File: config.mk
export PLATFORM = ihp-sg13g2
export DESIGN_NAME = regfile_param_flat
export DESIGN_NICKNAME = d
export VERILOG_FILES = /design/src/rtl/regfile_if.sv /design/src/rtl/regfile_param.sv /design/src/flat_wrapper.sv
export SDC_FILE = /design/constraint.sdc
export NUM_CORES = 1
export LEC_CHECK = 0
export ABC_AREA = 1
export BUFFER_PORTS_ARGS = -buffer_cell sg13g2_buf_2
export CORE_ASPECT_RATIO = 1.75
export CORE_MARGIN = 22
export CORE_UTILIZATION = 55
export CTS_BUF_LIST = sg13g2_buf_2
export DETAILED_ROUTE_END_ITERATION = 8
export PLACE_DENSITY = 0.75
export SYNTH_ARGS = -nofsm -noshare
export SYNTH_HDL_FRONTEND = slang
export SYNTH_SLANG_ARGS = --single-unit
export TNS_END_PERCENT = 1
File: constraint.sdc
create_clock -name Clk -period 1.95 [get_ports Clk]
set_input_delay 0.0975 -clock Clk [delete_from_list [all_inputs] [get_ports Clk]]
set_output_delay 0.0975 -clock Clk [all_outputs]
set_load 0.02 [all_outputs]
File: src/rtl/regfile_if.sv
// Bus bundle for regfile_param: write port, two read ports, clear request and status.
interface regfile_if #(
  parameter int DATA_W = 16,
  parameter int ADDR_W = 4
);
  logic              Clear;
  logic              Wren;
  logic [ADDR_W-1:0] WrAddr;
  logic [DATA_W-1:0] WrData;
  logic [ADDR_W-1:0] RdAddrA;
  logic [ADDR_W-1:0] RdAddrB;
  logic [DATA_W-1:0] RdDataA;
  logic [DATA_W-1:0] RdDataB;
  logic              Busy;
  logic              WrDrop;

  modport master (
    output Clear, Wren, WrAddr, WrData, RdAddrA, RdAddrB,
    input  RdDataA, RdDataB, Busy, WrDrop
  );

  modport slave (
    input  Clear, Wren, WrAddr, WrData, RdAddrA, RdAddrB,
    output RdDataA, RdDataB, Busy, WrDrop
  );
endinterface

File: src/rtl/regfile_param.sv
// Parametrised 1W/2R register file with optional registered reads, write bypass,
// hardwired-zero R0 and a one-register-per-cycle clear sweep after Reset or Clear.
module regfile_param #(
  parameter int DATA_W   = 16,
  parameter int ADDR_W   = 4,
  parameter int REG_READ = 1,
  parameter int BYPASS   = 1,
  parameter int ZERO_R0  = 0
) (
  input  logic      Clk,
  input  logic      Reset,
  regfile_if.slave  bus
);
  localparam int DEPTH = 2 ** ADDR_W;

  typedef enum logic {READY = 1'b0, CLEARING = 1'b1} state_t;

  state_t            state, state_nxt;
  logic [ADDR_W-1:0] clr_addr, clr_addr_nxt;
  logic [DATA_W-1:0] mem [DEPTH];
  logic              busy;
  logic              r0_hit;
  logic              wr_ok;
  logic              sweep_we;
  logic              wr_drop, wr_drop_nxt;
  logic [DATA_W-1:0] val_a, val_b;

  // Read-side value: R0 pinning beats the bypass, which beats stored contents.
  function automatic logic [DATA_W-1:0] read_val(
    input logic [ADDR_W-1:0] a,
    input logic [DATA_W-1:0] stored,
    input logic              wr_hit,
    input logic [DATA_W-1:0] wdata
  );
    if (ZERO_R0 != 0 && a == '0) return '0;
    if (BYPASS != 0 && wr_hit)   return wdata;
    return stored;
  endfunction

  assign busy   = (state == CLEARING);
  assign r0_hit = (ZERO_R0 != 0) && (bus.WrAddr == '0);

  always_ff @(posedge Clk) begin
    if (Reset) begin
      state    <= CLEARING;
      clr_addr <= '0;
      wr_drop  <= 1'b0;
    end else begin
      state    <= state_nxt;
      clr_addr <= clr_addr_nxt;
      wr_drop  <= wr_drop_nxt;
    end
  end

  always_comb begin
    state_nxt    = state;
    clr_addr_nxt = clr_addr;
    sweep_we     = 1'b0;
    wr_ok        = 1'b0;
    wr_drop_nxt  = 1'b0;
    case (state)
      READY: begin
        // A write coinciding with Clear still lands; the sweep then zeroes it.
        wr_ok       = bus.Wren && !r0_hit && !Reset;
        wr_drop_nxt = bus.Wren && r0_hit;
        if (bus.Clear) begin
          state_nxt    = CLEARING;
          clr_addr_nxt = '0;
        end
      end
      CLEARING: begin
        sweep_we     = 1'b1;
        wr_drop_nxt  = bus.Wren;
        clr_addr_nxt = clr_addr + ADDR_W'(1);
        if (&clr_addr) state_nxt = READY;
      end
      default: state_nxt = READY;
    endcase
  end

  always_ff @(posedge Clk) begin
    if (sweep_we)   mem[clr_addr]   <= '0;
    else if (wr_ok) mem[bus.WrAddr] <= bus.WrData;
  end

  assign val_a = read_val(bus.RdAddrA, mem[bus.RdAddrA],
                          wr_ok && (bus.WrAddr == bus.RdAddrA), bus.WrData);
  assign val_b = read_val(bus.RdAddrB, mem[bus.RdAddrB],
                          wr_ok && (bus.WrAddr == bus.RdAddrB), bus.WrData);

  generate
    if (REG_READ != 0) begin : g_reg
      logic [DATA_W-1:0] rd_a_p1, rd_b_p1;
      // Stage p0 -> p1: registered read data, held at zero through Reset and the sweep.
      always_ff @(posedge Clk) begin
        if (Reset || busy) begin
          rd_a_p1 <= '0;
          rd_b_p1 <= '0;
        end else begin
          rd_a_p1 <= val_a;
          rd_b_p1 <= val_b;
        end
      end
      assign bus.RdDataA = rd_a_p1;
      assign bus.RdDataB = rd_b_p1;
    end else begin : g_comb
      assign bus.RdDataA = busy ? '0 : val_a;
      assign bus.RdDataB = busy ? '0 : val_b;
    end
  endgenerate

  assign bus.Busy   = busy;
  assign bus.WrDrop = wr_drop;
endmodule

File: src/flat_wrapper.sv
// flat-port wrapper written by rule: the top's interface ports become plain ports
module regfile_param_flat 
#(
  parameter int DATA_W   = 16,
  parameter int ADDR_W   = 4,
  parameter int REG_READ = 1,
  parameter int BYPASS   = 1,
  parameter int ZERO_R0  = 0
)
  (Clk, Reset, bus_Clear, bus_Wren, bus_WrAddr, bus_WrData, bus_RdAddrA, bus_RdAddrB, bus_RdDataA, bus_RdDataB, bus_Busy, bus_WrDrop);
  regfile_if #(.DATA_W(DATA_W), .ADDR_W(ADDR_W)) bus_i ();
  input  logic Clk;
  input  logic Reset;
  input wire logic [$bits(bus_i.Clear)-1:0] bus_Clear;
  input wire logic [$bits(bus_i.Wren)-1:0] bus_Wren;
  input wire logic [$bits(bus_i.WrAddr)-1:0] bus_WrAddr;
  input wire logic [$bits(bus_i.WrData)-1:0] bus_WrData;
  input wire logic [$bits(bus_i.RdAddrA)-1:0] bus_RdAddrA;
  input wire logic [$bits(bus_i.RdAddrB)-1:0] bus_RdAddrB;
  output wire logic [$bits(bus_i.RdDataA)-1:0] bus_RdDataA;
  output wire logic [$bits(bus_i.RdDataB)-1:0] bus_RdDataB;
  output wire logic [$bits(bus_i.Busy)-1:0] bus_Busy;
  output wire logic [$bits(bus_i.WrDrop)-1:0] bus_WrDrop;
  assign bus_i.Clear = bus_Clear;
  assign bus_i.Wren = bus_Wren;
  assign bus_i.WrAddr = bus_WrAddr;
  assign bus_i.WrData = bus_WrData;
  assign bus_i.RdAddrA = bus_RdAddrA;
  assign bus_i.RdAddrB = bus_RdAddrB;
  assign bus_RdDataA = bus_i.RdDataA;
  assign bus_RdDataB = bus_i.RdDataB;
  assign bus_Busy = bus_i.Busy;
  assign bus_WrDrop = bus_i.WrDrop;
  regfile_param #(.DATA_W(DATA_W), .ADDR_W(ADDR_W), .REG_READ(REG_READ), .BYPASS(BYPASS), .ZERO_R0(ZERO_R0)) u_core (.Clk(Clk), .Reset(Reset), .bus(bus_i));
endmodule
# After elaboration in Yosys (flattened, before gate mapping)

Memory sizes are Yosys's and may differ from the RTL's. A register that Yosys moved wholly into a read port is not among the register bits.
Cells that the tools add are included.

Add/subtract/negate cells: 1
Equal/unequal tests: 1
Muxes and demuxes: 16
Bitwise gates (word level): 1
Reductions and logical operators: 5

Operators with widths:

| kind                                                          | count |
|---|---|
| 16-bit two-way mux                                            | 1 |
| 16-bit OR reduction                                           | 1 |
| 1-bit two-way mux                                             | 10 |
| 4-bit two-way mux                                             | 2 |
| 4-bit one-hot mux with 2 select lines                         | 1 |
| 4-bit by 1-bit adder with 4-bit output, second input constant | 1 |
| 1-bit one-hot mux with 2 select lines                         | 2 |
| 4-bit AND reduction                                           | 1 |
| 2-bit inequality test, second input constant                  | 1 |
| 1-bit logical AND                                             | 1 |
| 1-bit logical NOT                                             | 1 |
| 1-bit logical OR                                              | 1 |
| 1-bit NOT                                                     | 1 |

Register bits: 6
RAM bits: 256
Input bits: 32
Output and inout port bits: 34
Logic and storage cells: 28
Memories kept: 1

Memories:

| name       | words | bits a word | read ports | clocked after memory_dff | wr ports | line                | text |
|---|---|---|---|---|---|---|---|
| u_core.mem | 16    | 16          | 2          | 2                        | 1        | regfile_param.sv:20 | `logic [DATA_W-1:0] mem [DEPTH];` |

# Depth between registers and ports, before layout

Gate-level depths: netlist of run 1.

Depth in word-level cells: 8
Mapped depth: 16
Mapped depth without buffers: 11

# Worst setup path after synthesis of run 1

No wires, ideal clock.

Path kind: flip-flop to flip-flop
Start: register u_core.state (netlist: u_core.bus.Busy)
End: register u_core.g_reg.rd_a_p1[2] (netlist: u_core.bus.RdDataA[2]) (read register of u_core.mem)
Library setup time: 0.119 ns
Arrival: 1.292 ns
Required time: 1.831 ns
Slack: 0.539 ns
Cell stages (with the launch flop): 16
Buffers on the path: 7
Clock period less this slack: 1.411 ns
Cell sequence: dfrbpq_1 > buf_8 > nor2_2 > buf_8 > nand3_1 > buf_2 > nand3_1 > buf_2 > a21oi_1 > buf_4 > nand3_1 > buf_4 > buf_16 > nand2_2 > nand2_2 > nor2b_2

Word-level cells in the longest chain between the ends: 1

RTL lines:

| element                | line                | text |
|---|---|---|
| from (decl)            | regfile_param.sv:18 | `state_t state, state_nxt;` |
| from (signal assigned) | regfile_param.sv:49 | `state <= state_nxt;` |
| 1-bit logical OR       | regfile_param.sv:96 | `if (Reset \|\| busy) begin` |
| to (decl)              | regfile_param.sv:93 | `logic [DATA_W-1:0] rd_a_p1, rd_b_p1;` |

Every way passes these cells.
A chain may end at the register's enable or synchronous reset.

# Final worst setup path of run 1

Start: register u_core.state (netlist: u_core.bus.Busy)
End: register u_core.g_reg.rd_b_p1[10] (netlist: u_core.bus.RdDataB[10]) (read register of u_core.mem)

Word-level cells in the longest chain between the ends: 1

RTL lines:

| element          | line |
|---|---|
| 1-bit logical OR | regfile_param.sv:96 |
| to (decl)        | regfile_param.sv:93 |

Every way passes these cells.

==> results of run 1 <==
-- registers in the layout, summed over array words and instances, names as in the netlist --
register,cells
u_core.bus.WrDrop,1
u_core.bus.Busy,1
u_core.mem,256
u_core.bus.RdDataA,16
u_core.bus.RdDataB,16
u_core.clr_addr,4
-- where the power goes --
part / switching (uW) / total, uW / internal (uW)
clock: 1510 / 2380 / 863
sequential: 23.5 / 8180 / 8160
combinational: 702 / 1030 / 329
total: 2240 / 11600 / 9350
-- kinds of logic (layout without fill, tap and decap cells) --
group	Yosys count	in the layout
XOR/XNOR	3	3
flip-flops	294	294
AND/OR/NAND/NOR	1126	1126
AO/OA/AOI/OAI	554	554
other	1	294
buffers and inverters	421	691
-- stage by stage --
step | area (um2) | power [uW] | util [%]
finish | 35900 | 11600 | 63.0
global route | 35900 | 11900 | 63.0
CTS | 35800 | 11500 | 62.9
detailed placement | 34600 | 9290 | 60.8
global placement | 34600 | 9270 | 60.8
floorplan | 33900 | 9010 | -
-- repair_timing --
item                                    CTS  global route
hold buffers                             18             3
endpoints found under the setup margin    0             2
setup buffers                             0             2
endpoints found under the hold margin    41             6
-- cell usage after synthesis, drive strengths merged --
| master | number | share of area (%) |
|---|---|---|
| nor2b | 52 | 1.6 |
| nor3 | 1 | 0.029 |
| and3 | 1 | 0.040 |
| a22oi | 1 | 0.034 |
| nand2b | 14 | 0.40 |
| nand4 | 16 | 0.55 |
| dfrbpq | 294 | 45 |
| inv | 196 | 3.4 |
| nor2 | 68 | 1.7 |
| nand3b | 1 | 0.040 |
| a21oi | 136 | 3.9 |
| xnor2 | 3 | 0.14 |
| buf | 225 | 7.1 |
| nand3 | 220 | 6.3 |
| tiehi | 1 | 0.023 |
| o21ai | 416 | 12 |
| a221oi | 1 | 0.046 |
| nand2 | 753 | 18 |
-- cell type report --
cell class / count / area [um2] / area share (%)
Inverter: 196 / 1070 / 2.98
Tie cell: 294 / 2130 / 5.95
Timing Repair Buffer: 387 / 3370 / 9.39
Multi-Input combinational cell: 1683 / 14000 / 39.0
Clock buffer: 81 / 735 / 2.05
Sequential cell: 294 / 14400 / 40.2
Clock inverter: 27 / 154 / 0.430
-- critical path, stage by stage, from the launching register on --
cell      delay, ns
dfrbpq_1       0.24
nor2_2         0.15
nand2_2        0.15
nand2_1        0.09
nand2_2        0.11
nand2_1        0.06
nand3_1        0.07
nor2b_1        0.07
nand2_1        0.24
buf_1          0.16
nand2_1        0.04
nand2_1        0.05
nor2_1         0.17
-- layer usage --
| metal | global-route usage [%] | part of all wire (%) | routed length (um) | vias up |
|---|---|---|---|---|
| Metal2 | 31.3 | 49 | 37700 | 8118 |
| Metal5 | 0 | 0.21 | 158 | - |
| Metal3 | 17.8 | 41 | 31200 | 1051 |
| Metal4 | 1.49 | 9.7 | 7450 | 14 |
| Metal1 | - | - | - | 8730 |
-- final timing paths --
kind | from | endpoint | slack (ns)
setup / recovery | u_core.bus.Busy | u_core.bus.RdDataB[10] | 0.17
hold reg to reg | u_core.mem[3][4] | u_core.mem[3][4] | 0.30
hold / removal | bus_WrAddr[2] | u_core.bus.RdDataA[13] | 0.08
setup reg to reg | u_core.bus.Busy | u_core.bus.RdDataB[10] | 0.17
==> flow_metrics.tcl, run 1 <==
set metrics [dict create \
    outcome "finished, violations left" \
    violations "max-fanout violations" \
    diodes 0 \
    finClkSkew_ns 0.0337 \
    arrival_ns 2.15 \
    final-setup-viol-count 0 \
    finalHoldViolations 0 \
    synth_compound_area_share_pct 15.9 \
    cts_buffers 79 \
    fmax_mhz 560 \
    path_max_fanout 7 \
    grt_max_degree 17 \
    whs_ns 0.0764 \
    ir_worst_vdd_v 0.00706 \
    hold_depth 7 \
    ant_nets 0 \
    cts.clk_slew.worst_paths_ns 0.06 \
    crit_type "reg2reg" \
    ys_seq_area_share_pct 45.4 \
    cts_root_buf "buf_2" \
    dpl.cell_count 2831 \
    slew_headroom_pct 81.6 \
    cts_resized 0 \
    area_delta_synth_final_pct 13.0 \
    crit_required_ns 2.32 \
    place.gp.congestion 0.544 \
    p_leak_uw 1.44 \
    cts_sinks 294 \
    dp_slack_ns 0.193 \
    synth.distinct_cells 26 \
    n_fill_cell 3153 \
    clk_path_buf_depth 3 \
    syn-cell-area_mm2 0.0317 \
    clk_latency_ns 0.54 \
    grt_overflow 0 \
    final_common_cell "nand2_1" \
    drv_fanout 1 \
    io_buffers 65 \
    core_mm2 0.0569 \
    avgSynthCellArea_um2 13.2 \
    via_count 17900 \
    max_cap_violations 0 \
    grt.total_usage_pct 12.2 \
    min_period_ns 1.78 \
    die-height_um 362 \
    ys_ff_latch 294 \
    drv_slew 0 \
    wl_per_cell_um 25.8 \
    pwr_density_cell_mw_per_mm2 323 \
    endpoint_kind "register" \
    yosys_warnings 1 \
    avgViaCountPerCell 6.05 \
    drive_gt1_share_pct 8.95 \
    floorplan.rows 83 \
    drc 0 \
    well_tap_count 0 \
    synthMuxAreaShare_pct 0 \
    period_share_pct 91.5 \
    fin_nets 2967 \
    die_x_um 226 \
    htree_levels 4 \
    syn_inst 2399 \
    drtIter0Drc 1338 \
    routed_wirelength_mm 76.5 \
    hold_class "in2reg" \
    cp-start-kind "register" \
    synth_xor_xnor_area_share_pct 0.137 \
    first_global_vias 16500 \
    setup_tns_ns 0 \
    dieArea_mm2 0.0816 \
    initial_core_util_pct 55.8 \
    synthSimpleGateAreaFrac_pct 28.1 \
    fin_ws_ns 0.166 \
    antenna_found_initial 2 \
    fin_cells 2962 \
    cts_tree "done" \
    ios 66 \
    rsz0062_at_grt "no" \
    reg2reg_depth 12 \
    grt_pass1_wl_mm 115 \
    layout_common_cells "nand2_1 (727), o21ai_1 (416), dfrbpq_1 (294), tiehi (294), buf_1 (234)" \
    synth_comb_area_leader "simple AND/OR/NAND/NOR gates" \
    place_hpwl_mm 59.3 \
    worstMarginPinSlew_ns 0.462 \
    firstDrtPassIters 5 \
]
(Power assumes the default switching activity.)
==> run 2, diff against run 1 <==
clock period = 1.7 ns   (was 1.95 ns; I/O delays follow)
==> run 2 against run 1 <==
Against the previous run:
- the flow still finishes with violations (max-fanout violations)
- power is 15% higher
- sequential share of layout area is 0.49 points lower
- final cell count is 1.0% higher
- final area is 1.2% higher
- non-clock buffer count is 27 higher
- sequential power is 15% higher
- critical path type unchanged
- critical endpoint is now u_core.bus.RdDataA[15]
- largest power group unchanged
- highest routed layer unchanged
==> flow_metrics.tcl, run 2 (synthesis results as in run 1) <==
set metrics [dict create \
    fmax_mhz 609 \
    place_hpwl_mm 60.4 \
    postLayoutCoreUtil_pct 63.8 \
    drt-metal2-wl_mm 38.3 \
    well_tap_count 0 \
    pwr_density_cell_mw_per_mm2 368 \
    drtIter0Drc 1266 \
    path_max_fanout 8 \
    crit_type "reg2reg" \
    grt_max_degree 17 \
    ios 66 \
    ir_worst_vdd_v 0.00772 \
    area_delta_synth_final_pct 14.4 \
    dieArea_mm2 0.0816 \
    die-height_um 362 \
    worstMarginPinSlew_ns 0.375 \
    firstDrtPassIters 5 \
    finalHoldViolations 0 \
    wl_metal3_mm 31.2 \
    cp-start-kind "register" \
    drv_fanout 1 \
    die_x_um 226 \
    finClkSkew_ns 0.0366 \
    fin_ws_ns 0.0578 \
    arrival_ns 2.05 \
    antenna_found_initial 1 \
    clk_path_buf_depth 3 \
    slew_headroom_pct 85.0 \
    grt_overflow 0 \
    wl_per_cell_um 25.9 \
    crit_required_ns 2.11 \
    initial_core_util_pct 55.8 \
    cts_buffers 79 \
    hold_class "in2reg" \
    cts_sinks 294 \
    grt.total_usage_pct 12.5 \
    setup_tns_ns 0 \
    n_fill_cell 3126 \
    final_common_cell "nand2_1" \
    via_count 18200 \
    dp_slack_ns 0.0780 \
    diodes 0 \
    max_cap_violations 0 \
    cp_slowest_cell "buf_1" \
    cp_top_family "simple AND/OR/NAND/NOR gates" \
    cts.clk_slew.worst_paths_ns 0.08 \
    drive_gt1_share_pct 10.2 \
    drv_slew 0 \
    ant_nets 0 \
    drc 0 \
    grt_pass1_wl_mm 117 \
    endpoint_kind "register" \
    rsz0062_at_grt "yes" \
    dr_wl_metal4_mm 7.98 \
    cts_root_buf "buf_2" \
    routed_wirelength_mm 77.5 \
    first_global_vias 16700 \
    period_share_pct 96.6 \
    largest_reg_flops 256 \
    crit_path_max_incr_delay_ns 0.22 \
    fin_nets 2994 \
    path_cells "nor2_2, nand2_2, nand2_1, nand2_2, xnor2_1, nand3_1, buf_1, nand2_1, nand2_1, nor2b_1" \
    min_period_ns 1.64 \
    floorplan.rows 83 \
    clk_latency_ns 0.55 \
    cts_tree "done" \
    p_leak_uw 1.42 \
    outcome "finished, violations left" \
    final-setup-viol-count 0 \
    largest_register "u_core.mem" \
    cp_common_cell "nand2_1" \
    violations "max-fanout violations" \
    routed.top_layer "Metal5" \
    io_buffers 65 \
    place.gp.congestion 0.537 \
    whs_ns 0.0644 \
    layout_common_cells "nand2_1 (723), o21ai_1 (416), dfrbpq_1 (294), tiehi (294), buf_1 (234)" \
    core_mm2 0.0569 \
    avgViaCountPerCell 6.07 \
    path_buf_inv 1 \
    htree_levels 4 \
]
run 2: cell types whose count changed in the layout (fill, tap and decap cells not counted), sizes merged:
cell  change
inv       +4
buf      +27
run 2: power breakdown:
part,internal (uW),switching (uW)
combinational,397,820
sequential,9350,27.8
clock,1020,1760
run 2: timing repair:
item / CTS / global route
endpoints found under the hold margin: 54 / 16
setup buffers: 0 / 1
setup endpoints to repair: 0 / 102
hold buffers: 17 / 4
resized for setup: 0 / 12
run 2: path summary, 6_finish.rpt:
path	startpoint	end	slack, ns	cells past startpoint
min reg2reg	u_core.mem[6][7]	u_core.mem[6][7]	0.30	2
min	bus_RdAddrB[1]	u_core.bus.RdDataB[15]	0.06	7
max	u_core.bus.Busy	u_core.bus.RdDataA[15]	0.06	10
max reg2reg	u_core.bus.Busy	u_core.bus.RdDataA[15]	0.06	10
run 2: final cells by class:
type,count,area [um2],area share (%)
clock buffers,81,735,2.02
repair buffers,414,3740,10.3
inverters,196,1070,2.95
tie cells,294,2130,5.88
clock inverters,31,201,0.555
multi-input cells,1683,14000,38.6
flip-flops and latches,294,14400,39.7
run 2: worst min-delay path, delay by kind of cell:
family	cells	cell delay [ns]
buffers and inverters	1	0.12
and+or+nand+nor	6	0.33
run 2: metrics by stage:
| stage | cell area (um2) | power, uW | instances |
|---|---|---|---|
| after floorplan | 33900 | 10300 | 2692 |
| after global placement | 35000 | 10700 | 2859 |
| after detailed placement | 35000 | 10700 | 2859 |
| after CTS | 36200 | 13300 | 2988 |
| after global routing | 36300 | 13800 | 2993 |
| final | 36300 | 13400 | 2993 |
run 2: layer usage:
| metal | vias to the layer above | GRT usage, % |
|---|---|---|
| Metal4 | 8 | 1.43 |
| Metal5 | - | 0 |
| Metal1 | 8787 | - |
| Metal2 | 8269 | 32.5 |
| Metal3 | 1094 | 17.7 |
==> run 3, diff against run 2 <==
BUFFER_PORTS_ARGS = -buffer_cell sg13g2_buf_4   (was -buffer_cell sg13g2_buf_2)
MAX_ROUTING_LAYER = Metal4   (was default)
==> run 3 against run 2 <==
Against the previous run:
- the flow still finishes with violations (max-fanout violations)
- via count fell by 0.13%
- power rose by 0.16%
- die area did not move
- utilization rose by 0.76 points
- hold slack improved by 0.025 ns
- critical endpoint is now u_core.mem[8][5]
- largest cell class unchanged
- largest power group unchanged
==> flow_metrics.tcl, run 3 (synthesis results as in run 1) <==
set metrics [dict create \
    path_max_fanout 8 \
    layout_common_cells "nand2_1 (724), o21ai_1 (416), tiehi (294), dfrbpq_1 (293), buf_1 (263)" \
    hold_depth 7 \
    initial_core_util_pct 55.8 \
    grt_overflow 0 \
    drc 0 \
    grt_pass1_wl_mm 119 \
    ir_worst_vdd_v 0.0117 \
    p_clk_share_pct 20.8 \
    cts.clk_slew.worst_paths_ns 0.06 \
    first_global_vias 16800 \
    largest_register "u_core.mem" \
    ant_nets 0 \
    dieArea_mm2 0.0816 \
    io_buffers 65 \
    wl_per_cell_um 26.2 \
    place_hpwl_mm 61.1 \
    hold_end "u_core.bus.RdDataA[13]" \
    finClkSkew_ns 0.0341 \
    via_count 18100 \
    floorplan.rows 83 \
    reg2reg_depth 11 \
    drive_gt1_share_pct 9.41 \
    path_cells "nor2_2, nand2_2, nand2_1, nand2_2, inv_1, nor2_2, nand2_1, buf_4, buf_4, nand2_1, o21ai_1" \
    endpoint_kind "register" \
    cp_common_cell "nand2_1" \
    finalHoldViolations 0 \
    cp_top_family "simple AND/OR/NAND/NOR gates" \
    fin_nets 3011 \
    postLayoutCoreUtil_pct 64.6 \
    fin_cells 3007 \
    r2r_end "u_core.mem[8][5]" \
    final-setup-viol-count 0 \
    path_buf_inv 3 \
    drv_fanout 1 \
    switching_share_pct 19.6 \
    drtIter0Drc 1513 \
    outcome "finished, violations left" \
    total_power_uw 13400 \
    drv_slew 0 \
    final_common_cell "nand2_1" \
    avgViaCountPerCell 6.03 \
    grt_max_degree 17 \
    dr_wl_metal4_mm 8.88 \
    cts_sinks 294 \
    crit_path_max_incr_delay_ns 0.22 \
    p_leak_uw 1.39 \
    hold_start "bus_WrAddr[2]" \
    ios 66 \
    pwr-share-comb_pct 9.2 \
    cts_root_buf "buf_2" \
    well_tap_count 0 \
    core_mm2 0.0569 \
    slew_headroom_pct 83.4 \
    area_delta_synth_final_pct 15.8 \
    pwr_density_cell_mw_per_mm2 365 \
    n_fill_cell 3156 \
    reg2reg_slack_ns 0.10 \
    cp-start-kind "register" \
    die-height_um 362 \
    min_period_ns 1.60 \
    largest_reg_flops 256 \
    dpl.cell_count 2870 \
    wl_metal3_mm 31.2 \
    routed_wirelength_mm 78.9 \
    power.internal_uw 10800 \
    clk_path_buf_depth 3 \
    arrival_ns 2.00 \
    antenna_found_initial 1 \
    grt.total_usage_pct 17.6 \
    crit_type "reg2reg" \
    drt-metal2-wl_mm 38.8 \
    max_cap_violations 0 \
    cts_buffers 79 \
    worstMarginPinSlew_ns 0.417 \
    rsz0062_at_grt "yes" \
    fmax_mhz 626 \
    hold_class "in2reg" \
    crit_required_ns 2.10 \
    die_x_um 226 \
    clk_latency_ns 0.56 \
    cts_tree "done" \
    r2r-start "u_core.bus.Busy" \
    violations "max-fanout violations" \
    whs_ns 0.0894 \
    p_sw_uw 2630 \
    firstDrtPassIters 5 \
    seq_power_share_pct 70.0 \
    period_share_pct 93.9 \
    htree_levels 4 \
    place.gp.congestion 0.688 \
    cp_slowest_cell "dfrbpq_2" \
]
run 3: cell types whose count changed in the layout (fill, tap and decap cells not counted), moves of 2 or more:
cell           change
buf_2             -82
buf_4             +69
buf_1             +29
inv_2              -5
dlygate4sd3_1      +3
buf_8              -2
inv_1              +2
run 3: repair_timing:
| item | in CTS | in global routing |
|---|---|---|
| setup endpoints to repair | 0 | 135 |
| gates resized for setup | 0 | 15 |
| setup buffers | 0 | 4 |
| endpoints found under the hold margin | 57 | 3 |
| hold buffers | 23 | 1 |
run 3: area by class of cell:
class	count	area, um2	area share, %
Timing Repair Buffer	431	4210	11.5
Clock inverter	27	165	0.449
Inverter	196	1070	2.91
Sequential cell	294	14400	39.2
Antenna cell	1	5.44	0.0148
Clock buffer	81	735	2.00
Tie cell	294	2130	5.81
Multi-Input combinational cell	1683	14000	38.1
run 3: how the worst max path moves through the flow:
stage | cells after the start | start | end
floorplan | 15 | u_core.bus.Busy | u_core.bus.RdDataA[2]
global placement | 10 | u_core.bus.Busy | u_core.mem[14][6]
detailed placement | 10 | u_core.bus.Busy | u_core.mem[14][4]
CTS | 10 | u_core.bus.Busy | u_core.mem[14][9]
global route | 10 | u_core.bus.Busy | u_core.mem[11][2]
finish | 11 | u_core.bus.Busy | u_core.mem[8][5]
run 3: tightest hold or removal path: cells and delay by family:
family        cells  cell delay, ns
simple gates      6            0.41
buf+inv           1            0.06
run 3: power by group through the flow:
stage               logic (uW)  clock network [uW]  registers (uW)
global placement          1130                   0            9550
CTS                       1190                2750            9380
floorplan                  796                   0            9540
detailed placement        1150                   0            9550
finish                    1230                2780            9380
global route              1350                3070            9370
run 3: through the flow:
step	instance area [um2]	worst slack [ns]	setup TNS, ns
after CTS	36600	0.0327	0
after floorplan	33900	0.289	0
final	36700	0.103	0
after global placement	35400	0.104	0
after detailed placement	35400	0.0733	0
after global routing	36700	-0.0292	-0.128
run 3: layer usage:
metal | track usage, % | share of wire, %
Metal2 | 33.1 | 49
Metal3 | 17.8 | 40
Metal4 | 1.82 | 11
Metal5 | - | 0
